--- src/rtl/lif_pkg.sv ---
// lif_pkg: shared types and helpers for the time-multiplexed LIF layer.
//   state_e  - sweep FSM state encoding
//   sat_add  - unsigned add clamped to 2^w-1 (w <= 32)
package lif_pkg;

    typedef enum logic [1:0] {
        ST_IDLE  = 2'd0,
        ST_SWEEP = 2'd1,
        ST_DRAIN = 2'd2
    } state_e;

    // Unsigned add of two w-bit values, clamped to the w-bit maximum.
    function automatic logic [31:0] sat_add(input logic [31:0] a,
                                            input logic [31:0] b,
                                            input int unsigned w);
        logic [32:0] sum;
        logic [32:0] lim;
        sum = {1'b0, a} + {1'b0, b};
        lim = (33'd1 << w) - 33'd1;
        return (sum > lim) ? lim[31:0] : sum[31:0];
    endfunction

endpackage

--- src/rtl/lif_update.sv ---
// lif_update: combinational single-neuron leak/integrate/fire datapath.
//   u, acc    - current membrane and accumulated input current
//   u_next    - membrane after this timestep
//   fire      - neuron spikes this timestep
//   rc/rc_next- refractory counter, present only with LIF_REFRACTORY_EN
module lif_update
    import lif_pkg::*;
#(
    parameter int unsigned WIDTH        = 8,
    parameter int unsigned DECAY_SHIFT  = 1,
    parameter int unsigned THRESHOLD    = 32,
    parameter int unsigned REFRAC_STEPS = 2,
    parameter int unsigned RCW          = 2
) (
    input  logic [WIDTH-1:0] u,
    input  logic [WIDTH-1:0] acc,
`ifdef LIF_REFRACTORY_EN
    input  logic [RCW-1:0]   rc,
    output logic [RCW-1:0]   rc_next,
`endif
    output logic [WIDTH-1:0] u_next,
    output logic             fire
);

    localparam logic [WIDTH-1:0] THR = WIDTH'(THRESHOLD);

    // Elaboration-time parameter sanity.
    if (THRESHOLD >= (64'd1 << WIDTH) || REFRAC_STEPS > 65535 || RCW == 0) begin : g_bad_param
        $error("lif_update: THRESHOLD/REFRAC_STEPS out of range");
    end

    logic [WIDTH-1:0] v;

    always_comb begin
        // Leak then integrate; the add is carried at 33 bits and clamped.
        v      = WIDTH'(sat_add(32'(u >> DECAY_SHIFT), 32'(acc), WIDTH));
        fire   = (v >= THR);
        u_next = fire ? '0 : v;
`ifdef LIF_REFRACTORY_EN
        rc_next = fire ? RCW'(REFRAC_STEPS) : '0;
        // A refractory neuron is clamped at rest and cannot fire.
        if (rc != '0) begin
            u_next  = '0;
            fire    = 1'b0;
            rc_next = rc - RCW'(1);
        end
`endif
    end

endmodule

--- src/rtl/lif_layer.sv ---
// lif_layer: N_NEURONS leaky integrate-and-fire neurons sharing one update
// datapath. Events accumulate per neuron while idle; a tick sweeps all
// neurons in index order and emits spikes on a valid/ready port.
//   in_valid/in_ready/in_idx/in_current - input current events
//   tick                                - timestep strobe
//   spike_valid/spike_ready/spike_idx   - output spike events
//   step_done                           - pulse when a sweep finishes
//   overrun                             - pulse when a tick arrives mid-sweep
// Optional: define LIF_REFRACTORY_EN to build per-neuron refractory counters.
module lif_layer
    import lif_pkg::*;
#(
    parameter  int unsigned N_NEURONS    = 16,
    parameter  int unsigned WIDTH        = 8,
    parameter  int unsigned DECAY_SHIFT  = 1,
    parameter  int unsigned THRESHOLD    = 32,
    parameter  int unsigned REFRAC_STEPS = 2,
    localparam int unsigned IDXW         = $clog2(N_NEURONS)
) (
    input  logic             clk,
    input  logic             rst,
    input  logic             in_valid,
    output logic             in_ready,
    input  logic [IDXW-1:0]  in_idx,
    input  logic [WIDTH-1:0] in_current,
    input  logic             tick,
    output logic             spike_valid,
    input  logic             spike_ready,
    output logic [IDXW-1:0]  spike_idx,
    output logic             step_done,
    output logic             overrun
);

    localparam int unsigned RCW = (REFRAC_STEPS < 1) ? 1 : $clog2(REFRAC_STEPS + 1);

    if (N_NEURONS < 2 || DECAY_SHIFT >= WIDTH) begin : g_bad_param
        $error("lif_layer: N_NEURONS/DECAY_SHIFT out of range");
    end

    state_e           state_q, state_d;
    logic [IDXW-1:0]  sweep_idx_q, sweep_idx_d;
    logic [WIDTH-1:0] u_q   [N_NEURONS];
    logic [WIDTH-1:0] u_d   [N_NEURONS];
    logic [WIDTH-1:0] acc_q [N_NEURONS];
    logic [WIDTH-1:0] acc_d [N_NEURONS];
    logic             in_ready_q, in_ready_d;
    logic             spike_valid_q, spike_valid_d;
    logic [IDXW-1:0]  spike_idx_q, spike_idx_d;
    logic             step_done_q, step_done_d;
    logic             overrun_q, overrun_d;

    logic [WIDTH-1:0] upd_u_next;
    logic             upd_fire;

`ifdef LIF_REFRACTORY_EN
    logic [RCW-1:0]   rc_q [N_NEURONS];
    logic [RCW-1:0]   rc_d [N_NEURONS];
    logic [RCW-1:0]   upd_rc_next;
`endif

    // Shared neuron datapath, always looking at the neuron under the sweep pointer.
    lif_update #(
        .WIDTH        (WIDTH),
        .DECAY_SHIFT  (DECAY_SHIFT),
        .THRESHOLD    (THRESHOLD),
        .REFRAC_STEPS (REFRAC_STEPS),
        .RCW          (RCW)
    ) u_update (
        .u       (u_q[sweep_idx_q]),
        .acc     (acc_q[sweep_idx_q]),
`ifdef LIF_REFRACTORY_EN
        .rc      (rc_q[sweep_idx_q]),
        .rc_next (upd_rc_next),
`endif
        .u_next  (upd_u_next),
        .fire    (upd_fire)
    );

    // Next-state, storage update and output register logic.
    always_comb begin
        state_d       = state_q;
        sweep_idx_d   = sweep_idx_q;
        u_d           = u_q;
        acc_d         = acc_q;
`ifdef LIF_REFRACTORY_EN
        rc_d          = rc_q;
`endif
        in_ready_d    = in_ready_q;
        spike_valid_d = spike_valid_q;
        spike_idx_d   = spike_idx_q;
        step_done_d   = 1'b0;
        overrun_d     = tick && (state_q != ST_IDLE);

        // Output register drains whenever downstream accepts.
        if (spike_valid_q && spike_ready) begin
            spike_valid_d = 1'b0;
        end

        case (state_q)
            ST_IDLE: begin
                in_ready_d = 1'b1;
                if (in_valid && in_ready_q && (32'(in_idx) < N_NEURONS)) begin
                    acc_d[in_idx] = WIDTH'(sat_add(32'(acc_q[in_idx]), 32'(in_current), WIDTH));
                end
                if (tick) begin
                    state_d     = ST_SWEEP;
                    sweep_idx_d = '0;
                    in_ready_d  = 1'b0;
                end
            end
            ST_SWEEP: begin
                // A pending spike that is not being taken blocks the sweep.
                if (!(spike_valid_q && !spike_ready)) begin
                    u_d[sweep_idx_q]   = upd_u_next;
                    acc_d[sweep_idx_q] = '0;
`ifdef LIF_REFRACTORY_EN
                    rc_d[sweep_idx_q]  = upd_rc_next;
`endif
                    if (upd_fire) begin
                        spike_valid_d = 1'b1;
                        spike_idx_d   = sweep_idx_q;
                    end
                    if (sweep_idx_q == IDXW'(N_NEURONS - 1)) begin
                        state_d = ST_DRAIN;
                    end else begin
                        sweep_idx_d = sweep_idx_q + IDXW'(1);
                    end
                end
            end
            ST_DRAIN: begin
                // in_ready comes back one cycle after step_done via the IDLE branch.
                if (!spike_valid_q || spike_ready) begin
                    step_done_d = 1'b1;
                    state_d     = ST_IDLE;
                end
            end
            default: begin
                state_d = ST_IDLE;
            end
        endcase
    end

    always_ff @(posedge clk or posedge rst) begin
        if (rst) begin
            state_q       <= ST_IDLE;
            sweep_idx_q   <= '0;
            u_q           <= '{default: '0};
            acc_q         <= '{default: '0};
`ifdef LIF_REFRACTORY_EN
            rc_q          <= '{default: '0};
`endif
            in_ready_q    <= 1'b1;
            spike_valid_q <= 1'b0;
            spike_idx_q   <= '0;
            step_done_q   <= 1'b0;
            overrun_q     <= 1'b0;
        end else begin
            state_q       <= state_d;
            sweep_idx_q   <= sweep_idx_d;
            u_q           <= u_d;
            acc_q         <= acc_d;
`ifdef LIF_REFRACTORY_EN
            rc_q          <= rc_d;
`endif
            in_ready_q    <= in_ready_d;
            spike_valid_q <= spike_valid_d;
            spike_idx_q   <= spike_idx_d;
            step_done_q   <= step_done_d;
            overrun_q     <= overrun_d;
        end
    end

    assign in_ready    = in_ready_q;
    assign spike_valid = spike_valid_q;
    assign spike_idx   = spike_idx_q;
    assign step_done   = step_done_q;
    assign overrun     = overrun_q;

endmodule

--- config.mk ---
export PLATFORM = ihp-sg13g2
export DESIGN_NAME = lif_layer
export DESIGN_NICKNAME = d
export VERILOG_FILES = /design/src/rtl/lif_pkg.sv /design/src/rtl/lif_update.sv /design/src/rtl/lif_layer.sv
export SDC_FILE = /design/constraint.sdc
export NUM_CORES = 1
export LEC_CHECK = 0
export BUFFER_PORTS_ARGS = -buffer_cell sg13g2_buf_4
export CORE_AREA = 35 35 254 257
export DETAILED_ROUTE_END_ITERATION = 10
export DIE_AREA = 0 0 289 292
export GPL_TIMING_DRIVEN = 0
export PLACE_DENSITY = 0.7
export REMOVE_ABC_BUFFERS = 1
export SLEW_MARGIN = 20
export SYNTH_ARGS = -nofsm -noshare
export SYNTH_HDL_FRONTEND = slang
export SYNTH_SLANG_ARGS = --single-unit
--- constraint.sdc ---
create_clock -name clk -period 4.2 [get_ports clk]
set_input_delay 0 -clock clk [delete_from_list [all_inputs] [get_ports clk]]
set_output_delay 0 -clock clk [all_outputs]
set_load 0.005 [all_outputs]
==> flow_metrics.tcl, run 1 <==
set metrics [dict create \
    fin_tns_setup_ns 0 \
    diodes 0 \
    mostFrequentLayoutCell "dfrbpq_1" \
    cts_sinks 206 \
    grt_pass1_wl_um 72960 \
    io_buffers 24 \
    clockBufferDepth 3 \
    combPwrFrac 0.295 \
    routed_wirelength_um 48770 \
    ant_nets 0 \
    ff_latch_area_um2 10090 \
    synth_cell_type_count 32 \
    final_nets 1250 \
    drive_above_1_share 0.05105 \
    die_area_um2 84390 \
    vias_per_cell 7.917 \
    p_switching_w 0.001848 \
    drt-pass1-iter-count 5 \
    synth_warnings 1 \
    fillers 2566 \
    avgSynthCellArea_um2 19.22 \
    drt_iter0_markers 922 \
    fin_skew_ns 0.007111 \
    dp_hpwl_um 37200 \
    clkLatencyLatePin_ns 0.30 \
    yosys.area.top_type "dfrbpq_1" \
    worstPathArrival_ns 3.78 \
    postCtsSetupBuffers 0 \
    p_leak_nw 1640 \
    power.density_nw_per_um2 316.7 \
    final_cell_mix "dfrbpq_1 (206), buf_1 (189), nand2_1 (162), a22oi_1 (86)" \
    p_sw_frac 0.2508 \
    cts_tree "done" \
    htreeDepth 2 \
    grt_util_all_layers 0.07347 \
    synthTopCellsByArea "dfrbpq_1 (47%), mux4_1 (15%), mux2_1 (5.5%)" \
    slew_headroom 0.7342 \
    core-area_um2 47160 \
    crit_path_end_kind "flop" \
    grt_max_degree 9 \
    slowest_stage "buf_1" \
    internal_power_w 0.005518 \
    cts_buffers 31 \
    via_count 9770 \
    pwr-share-seq 0.484 \
    gp_congestion 0.4735 \
    multi_input_area_um2 9954 \
    critical_path.most_common_cell "buf_1" \
    synth_seq_area_share 0.4748 \
    die_w_um 289 \
    drc 0 \
    utilization 0.4932 \
    worst_slack_ns 0.5842 \
    cts_root_buf "buf_8" \
    place_area_um2 21850 \
    path_depth 19 \
    maxCapViolCount 0 \
    ios 25 \
    reg2regPathDepth 13 \
    crit_type "input pin to flop" \
    drv_fanout 0 \
    synth_top_area_share 0.4748 \
    yosys_register_bits 206 \
    fmax_mhz 276.6 \
    die_h_um 292 \
    post-route-period-util 0.8609 \
    worstMarginPinSlew_ns 0.6665 \
    wl_metal4_um 3757 \
    dp_cells 1199 \
    grt_setup_unrepaired "no" \
    status "completed" \
    cpPeakStageDelay_ns 0.34 \
    critical_path_buf_inv_count 9 \
    dpl_worst_slack_ns 0.2419 \
    design_area_um2 23260 \
    route.metal3.wl_um 21450 \
    fin_cells 1234 \
    syn-cell-area_um2 21260 \
    worstSetupStartpointType "input pin" \
    placement_rows 57 \
    clk_pin_slew_ns 0.03 \
    initial_utilization 0.4508 \
    path_cells "buf_4 -> buf_1 -> buf_1 -> buf_1 -> buf_1 -> mux2_1 -> mux4_1 -> a22oi_1 -> o21ai_1 -> a221oi_1 -> a21oi_1 -> a21oi_2 -> nor3_2 -> buf_1 -> buf_1 -> buf_1 -> a221oi_1 -> buf_1 -> a21oi_1" \
    wl_metal2_um 23520 \
    hold_class "input pin to flop" \
    grt_pass1_vias 9900 \
    antenna_found_initial 0 \
    wl_per_cell_um 39.52 \
    p_clk_frac 0.220 \
    worstPathMaxFanout 8 \
    min_period_ns 3.616 \
    hold_violations 0 \
    crit_required_ns 4.37 \
    worst_path_dominant_cell_family "buffers and inverters" \
    gr-total-overflow 0 \
    maxSlewViolCount 0 \
    peakVddDrop_v 0.002706 \
    synthCells 1106 \
    taps 0 \
    min_path_cells 3 \
    setup_viol 0 \
    syn_to_final_growth_pct 9.423 \
]
-- cell usage after synthesis --
library cell    n
nor4_1          3
a21oi_1        41
nand2_1       162
buf_2          33
xor2_1          6
nor2b_1        13
buf_4           7
inv_1          14
or2_1          10
mux2_1         65
inv_2           1
nor3_1         81
nor2_1         25
dfrbpq_1      206
nor3_2          1
nand3b_1        2
xnor2_1        10
a221oi_1       20
buf_8           2
buf_16          3
nand4_1         5
a21oi_2         1
a21o_1          4
and2_1         26
and3_1          2
buf_1          75
nor2_2          2
o21ai_1        71
nand3_1        39
a22oi_1        86
nand2b_1        9
mux4_1         81
-- worst paths after layout --
kind	slack [ns]	from	to
worst max-delay path	0.58	in_idx[0]	acc_q[125]$_DFFE_PP0P_
worst min-delay path	0.05	spike_ready	step_done$_DFF_PP0_
worst max register to register	1.21	sweep_idx_q[1]$_DFFE_PP0P_	u_q[25]$_DFFE_PP0P_
worst min register to register	0.28	u_q[107]$_DFFE_PP0P_	u_q[107]$_DFFE_PP0P_
max in group asynchronous	2.95	rst	spike_idx[3]$_DFFE_PP0P_
min in group asynchronous	0.13	rst	u_q[49]$_DFFE_PP0P_
-- power groups by stage --
stage,sequential [W],clock (W),combinational (W)
CTS,0.00356,0.00162,0.00214
finish,0.00357,0.00162,0.00218
detailed placement,0.00359,0,0.00212
global route,0.00360,0.00169,0.00229
floorplan,0.00366,0,0.00146
global placement,0.00380,0,0.00189
-- tightest hold or removal path, delay by kind of cell --
kind                   cells  cell delay, ns
buffers and inverters      1            0.07
AND/OR/NAND/NOR            2            0.20
-- metrics by stage --
step                      hold slack [ns]  power [W]
after detailed placement           0.1767   0.005713
after global placement             0.1755   0.005691
final                             0.05299   0.007368
after CTS                         0.02736   0.007325
after global routing              0.03851   0.007584
after floorplan                   0.07887   0.005127
-- sequential cells by signal, indices dropped and copies added, names as in the netlist --
register and cells:
sweep_idx_q 4, acc_q 128, step_done 1, overrun 1
spike_idx 4, in_ready 1, spike_valid 1, state_q 2
u_q 64
-- layer usage --
metal   up-vias  track usage  part of all wire
Metal4        8     0.006581             0.077
Metal3      452       0.1147              0.44
Metal5        -            0           0.00094
Metal1     4575            -                 -
Metal2     4735       0.1801              0.48
-- repair_timing --
action	4_1_cts	5_1_grt
gates resized for setup	0	0
hold buffers	1	0
hold endpoints to repair	5	0
-- area by class of cell --
class	count	area share
inverter	15	0.003588
timing repair buffer	214	0.07465
multi-input combinational	765	0.4279
sequential	206	0.4339
clock buffer	33	0.05967
clock inverter	1	0.0003120
-- cells by family (layout without fill, tap and decap cells) --
family          after synthesis  in the layout  share of synthesized area
simple gates                380            380                     0.1481
compound gates              223            223                     0.1084
flops                       206            206                     0.4748
mux                         146            146                     0.2007
buf+inv                     135            263                    0.05702
xor+xnor                     16             16                    0.01093
Power figures use the tool's default switching activity.
==> run 2: changes to the inputs <==
BUFFER_PORTS_ARGS = unset   (was -buffer_cell sg13g2_buf_4)
DONT_BUFFER_PORTS = 1   (was unset)
==> run 2 against run 1 <==
  * The run now ends with hold timing unresolved
  * Flip-flop and latch count unchanged
  * Sequential share of layout area up 0.87 points
  * Clock skew up 0.0030 ns
  * Sequential power about the same
  * First-iteration DRC count up 1.6%
  * Core utilization down 0.97 points
  * Critical endpoint is now u_q[41]$_DFFE_PP0P_
  * Largest power group unchanged
  * Highest routed layer unchanged
==> flow_metrics.tcl, run 2 (synthesis results as in run 1) <==
set metrics [dict create \
    status "finished, violations left" \
    violations "hold timing" \
    cts_root_buf "buf_8" \
    largest_reg_flops 128 \
    diodes 0 \
    fin_tns_setup_ns 0 \
    drc 0 \
    hold_ws_ns -0.005605 \
    grt_setup_unrepaired "no" \
    min_path_cells 4 \
    cts_resized 0 \
    fin_cells 1194 \
    critical_path.most_common_cell "buf_1" \
    die_area_um2 84390 \
    worstMarginPinSlew_ns 0.7333 \
    hold_violations 1 \
    gr-total-overflow 0 \
    cpPeakStageDelay_ns 0.41 \
    worstPathMaxFanout 8 \
    r2r_slack_ns 0.90 \
    p_leak_nw 1663 \
    top_register "acc_q" \
    gp_congestion 0.4710 \
    initial_utilization 0.4508 \
    grt_max_degree 43 \
    hold_class "input pin to flop" \
    largestRegisters "acc_q: 128 flops, u_q: 64 flops" \
    cts_tree "done" \
    slowest_stage "buf_1" \
    fin_skew_ns 0.01015 \
    power.density_nw_per_um2 319.7 \
    fillers 2560 \
    wl_per_cell_um 40.23 \
    final_nets 1210 \
    taps 0 \
    fmax_mhz 302.9 \
    dp_hpwl_um 36590 \
    peakVddDrop_v 0.006627 \
    antenna_found_initial 0 \
    placement_rows 57 \
    cts_buffers 31 \
    crit_path_end_kind "flop" \
    fin_total_pwr_w 0.007292 \
    grt_pass1_wl_um 71200 \
    slew_headroom 0.7075 \
    reg2regPathDepth 14 \
    holdBufCountCts 2 \
    htreeDepth 2 \
    critical_path_buf_inv_count 5 \
    drive_above_1_share 0.03266 \
    core-area_um2 47160 \
    via_count 9624 \
    grt_util_all_layers 0.07209 \
    io_buffers 0 \
    ios 25 \
    cts_sinks 206 \
    maxCapViolCount 0 \
    worstPathArrival_ns 3.48 \
    path_cells "buf_1 -> buf_1 -> buf_1 -> mux4_1 -> mux4_1 -> nor2_1 -> o21ai_1 -> nor2_1 -> nor2_1 -> a221oi_1 -> and2_1 -> buf_1 -> buf_1 -> mux2_1" \
    setup_viol 0 \
    maxSlewViolCount 0 \
    die_h_um 292 \
    post-route-period-util 0.7862 \
    drt_iter0_markers 937 \
    ant_nets 0 \
    routed_wirelength_um 48030 \
    dp_cells 1158 \
    syn_to_final_growth_pct 7.281 \
    final_cell_mix "dfrbpq_1 (206), buf_1 (172), nand2_1 (162), a22oi_1 (86)" \
    crit_type "flop to flop" \
    min_period_ns 3.302 \
    worstSetupStartpointType "flop" \
    crit_required_ns 4.38 \
    clockBufferDepth 3 \
    drt-pass1-iter-count 5 \
    vias_per_cell 8.060 \
    postCtsSetupBuffers 0 \
    mostFrequentLayoutCell "dfrbpq_1" \
    worst_path_dominant_cell_family "buffers and inverters" \
    drv_fanout 0 \
    die_w_um 289 \
    clkLatencyLatePin_ns 0.31 \
    path_depth 14 \
    clk_pin_slew_ns 0.03 \
    grt_pass1_vias 9563 \
]
==> run 2: cell count changes in the layout (fill, tap and decap cells not counted) <==
cell           change
dlygate4sd3_1      +1
buf_4             -24
buf_1             -17
==> run 2: worst paths after layout <==
kind | from | end
max | sweep_idx_q[0]$_DFFE_PP0P_ | u_q[41]$_DFFE_PP0P_
min | in_idx[1] | acc_q[21]$_DFFE_PP0P_
max reg2reg | sweep_idx_q[0]$_DFFE_PP0P_ | u_q[41]$_DFFE_PP0P_
min reg2reg | u_q[107]$_DFFE_PP0P_ | u_q[107]$_DFFE_PP0P_
max in group asynchronous | rst | spike_idx[0]$_DFFE_PP0P_
min in group asynchronous | rst | u_q[41]$_DFFE_PP0P_
==> run 2: per-stage QoR <==
step,utilization,area [µm²],setup slack (ns)
global placement,0.4268,20130,-0.8986
floorplan,-,20130,0.5015
global route,0.4836,22810,0.6802
detailed placement,0.4533,21380,0.9406
finish,0.4836,22810,0.8981
CTS,0.4836,22810,0.9130
==> run 2: metal layers <==
layer | GRT usage | vias to the layer above | wire (µm)
Metal5 | 0.0002007 | - | 155
Metal4 | 0.006932 | 16 | 3654
Metal3 | 0.1127 | 481 | 21020
Metal2 | 0.1758 | 4641 | 23210
Metal1 | - | 4486 | -
==> run 2: where the power goes <==
part | internal, W | switching, W | total [W]
Combinational | 0.00106 | 0.00103 | 0.00209
Clock | 0.00105 | 0.000573 | 0.00163
Sequential | 0.00336 | 0.000210 | 0.00358
Total | 0.00548 | 0.00181 | 0.00729
==> run 2: layout make-up <==
class | instances | area [µm²] | area share
clock buffer | 33 | 1388 | 0.06086
clock inverter | 1 | 7.258 | 0.0003182
inverter | 15 | 83.46 | 0.003660
multi-input combinational | 765 | 9954 | 0.4365
sequential | 206 | 10090 | 0.4425
timing repair buffer | 174 | 1281 | 0.05617
==> run 2: worst reg2reg max path, stage delays in order, from the launching register on <==
cell and delay (ns):
dfrbpq_1 0.16, buf_1 0.14, buf_1 0.41, buf_1 0.40, mux4_1 0.36, mux4_1 0.28, nor2_1 0.08, o21ai_1 0.15
nor2_1 0.16, nor2_1 0.10, a221oi_1 0.23, and2_1 0.17, buf_1 0.19, buf_1 0.21, mux2_1 0.15
==> run 3: changes to the inputs <==
ABC_AREA = 1   (was unset)
CORE_AREA = 35 35 250 253   (was 35 35 254 257)
DIE_AREA = 0 0 285 288   (was 0 0 289 292)
clock period = 3.47 ns   (was 4.2 ns; I/O delays follow)
==> run 3 against run 2 <==
  * The flow now finishes without violations
  * Sequential share of layout area up 1.6 points
  * Worst hold slack better by 0.031 ns
  * Fmax increased by 2.9%
  * Area after synthesis fell by 3.3%
  * Setup slack worse by 0.64 ns
  * Clock-buffer cell count unchanged
  * First-iteration DRC count increased by 0.85%
==> flow_metrics.tcl, run 3 <==
set metrics [dict create \
    cts_tree "done" \
    status "completed" \
    crit_path_end_kind "flop" \
    io_buffers 0 \
    diodes 0 \
    place_area_um2 20590 \
    drv_fanout 0 \
    utilization 0.4848 \
    taps 0 \
    syn_to_final_growth_pct 7.133 \
    die_w_um 285 \
    setup_viol 0 \
    crit_type "flop to flop" \
    mostFrequentLayoutCell "nand2_1" \
    path_depth 23 \
    synthTopCellsByArea "dfrbpq_1 (49%), nand2_1 (13%), a22oi_1 (7.9%)" \
    peakVddDrop_v 0.01022 \
    gp_congestion 0.4589 \
    drive_above_1_share 0.1253 \
    critical_path.most_common_cell "buf_1" \
    core-area_um2 45420 \
    worst_path_dominant_cell_family "buffers and inverters" \
    yosys_register_bits 206 \
    hold_class "input pin to flop" \
    fmax_mhz 311.6 \
    wl_per_cell_um 34.86 \
    ys.flop_type "dfrbpq_1" \
    cts_sinks 206 \
    top_register "acc_q" \
    reg2regPathDepth 23 \
    postCtsSetupBuffers 0 \
    critical_path_buf_inv_count 8 \
    fin_skew_ns 0.01254 \
    clkLatencyLatePin_ns 0.31 \
    synthCells 1339 \
    cts_root_buf "buf_8" \
    worstSetupStartpointType "flop" \
    ant_nets 0 \
    drt-pass1-iter-count 5 \
    synth.top_cells.by_count "nand2_1 (354), dfrbpq_1 (206), a22oi_1 (150), a21oi_1 (123), nor2_1 (105)" \
    synth_warnings 1 \
    die_h_um 288 \
    antenna_found_initial 0 \
    maxSlewViolCount 0 \
    clk_pin_slew_ns 0.03 \
    maxCapViolCount 0 \
    clockBufferDepth 3 \
    synth_top_area_share 0.4912 \
    die_area_um2 82080 \
    drt_iter0_markers 945 \
    min_path_cells 4 \
    path_cells "inv_4 -> nor2_2 -> buf_1 -> buf_1 -> buf_1 -> buf_1 -> a22oi_1 -> a21oi_1 -> nor4_2 -> xor2_1 -> nand2_1 -> o21ai_1 -> nand2_1 -> nand2b_2 -> nand2_2 -> nand2b_2 -> nand2_1 -> nand2_1 -> inv_2 -> nand2_2 -> buf_1 -> buf_1 -> a21oi_1" \
    design_area_um2 22020 \
    via_count 10460 \
    crit_required_ns 3.63 \
    syn-cell-area_um2 20550 \
    slowest_stage "buf_1" \
    avgSynthCellArea_um2 15.35 \
    gr-total-overflow 0 \
    routed_wirelength_um 50650 \
    vias_per_cell 7.198 \
    cts_buffers 31 \
    fillers 2666 \
    grt_setup_unrepaired "no" \
    ios 25 \
    grt_util_all_layers 0.07868 \
    power.density_nw_per_um2 459.8 \
    placement_rows 56 \
    cpPeakStageDelay_ns 0.27 \
    grt_pass1_vias 10170 \
    post-route-period-util 0.9249 \
    yosys.area.top_type "dfrbpq_1" \
    hold_violations 0 \
    worstPathArrival_ns 3.37 \
    synth_cell_type_count 32 \
    grt_pass1_wl_um 75770 \
    yosysMostFrequentCell "nand2_1" \
    initial_utilization 0.4525 \
    slew_headroom 0.7795 \
    min_period_ns 3.210 \
    htreeDepth 2 \
    grt_max_degree 16 \
    largestRegisters "acc_q: 128 flops, u_q: 64 flops" \
    dp_hpwl_um 38210 \
    final_cell_mix "nand2_1 (354), dfrbpq_1 (206), buf_1 (154), a22oi_1 (150), a21oi_1 (123)" \
    worstPathMaxFanout 8 \
    largest_reg_flops 128 \
    synth_seq_area_share 0.4912 \
    hold_ws_ns 0.02498 \
    worstMarginPinSlew_ns 0.5529 \
    drc 0 \
    final_nets 1469 \
    p_leak_nw 1570 \
]
==> run 3: layout make-up <==
type                    instances  area [µm²]  share of cell area
inverters                      57       344.7             0.01566
repair buffers                156        1150             0.05225
multi-input cells            1000        9036              0.4104
clock inverters                 1       7.258           0.0003296
clock buffers                  33        1388             0.06304
flip-flops and latches        206       10090              0.4583
==> run 3: power breakdown <==
part | internal [W] | total, W | switching (W)
sequential | 0.00450 | 0.00492 | 0.000420
combinational | 0.000918 | 0.00323 | 0.00231
clock | 0.00127 | 0.00198 | 0.000706
total | 0.00669 | 0.0101 | 0.00343
==> run 3: repair_timing <==
action | in CTS | in global routing
resized for setup | 0 | 0
hold endpoints to repair | 6 | 0
hold buffers | 2 | 0
==> run 3: cell families (layout without fill, tap and decap cells) <==
| group | count (synthesis) | count (layout) | share of synthesized area |
|---|---|---|---|
| simple gates | 666 | 666 | 0.2716 |
| compound gates | 318 | 318 | 0.1566 |
| flops | 206 | 206 | 0.4912 |
| buf+inv | 133 | 247 | 0.06932 |
| xor+xnor | 16 | 16 | 0.01130 |
==> run 3: stage by stage <==
| stage | power (W) | cells | worst slack [ns] | setup TNS, ns |
|---|---|---|---|---|
| 4_1_cts | 0.01004 | 1453 | 0.3312 | 0 |
| 3_3_place_gp | 0.007679 | 1263 | -1.663 | -324.89 |
| 3_5_place_dp | 0.008069 | 1417 | 0.3467 | 0 |
| 6_report | 0.01012 | 1453 | 0.2605 | 0 |
| 5_1_grt | 0.01054 | 1453 | 0.02008 | 0 |
| 2_1_floorplan | 0.006746 | 1263 | -0.2285 | -47.08 |
==> run 3: worst paths after layout <==
check                                           start                       end  slack [ns]
max reg2reg                sweep_idx_q[0]$_DFFE_PP0P_       u_q[11]$_DFFE_PP0P_        0.26
min reg2reg                       u_q[98]$_DFFE_PP0P_       u_q[98]$_DFFE_PP0P_        0.30
max                        sweep_idx_q[0]$_DFFE_PP0P_       u_q[11]$_DFFE_PP0P_        0.26
min in group asynchronous                         rst       u_q[60]$_DFFE_PP0P_        0.31
min                                         in_idx[1]     acc_q[39]$_DFFE_PP0P_        0.02
max in group asynchronous                         rst  spike_idx[3]$_DFFE_PP0P_        2.64
==> run 3: worst min-delay path: cells and delay by family <==
kind	cells	cell delay [ns]
AOI/OAI and AO/OA	1	0.06
and+or+nand+nor	3	0.21
==> run 3: layer usage <==
layer,track usage,wire length [µm],vias to the layer above
Metal1,-,-,4934
Metal2,0.1908,24120,4999
Metal3,0.1268,22780,506
Metal4,0.002997,3654,19
Metal5,0,102,-
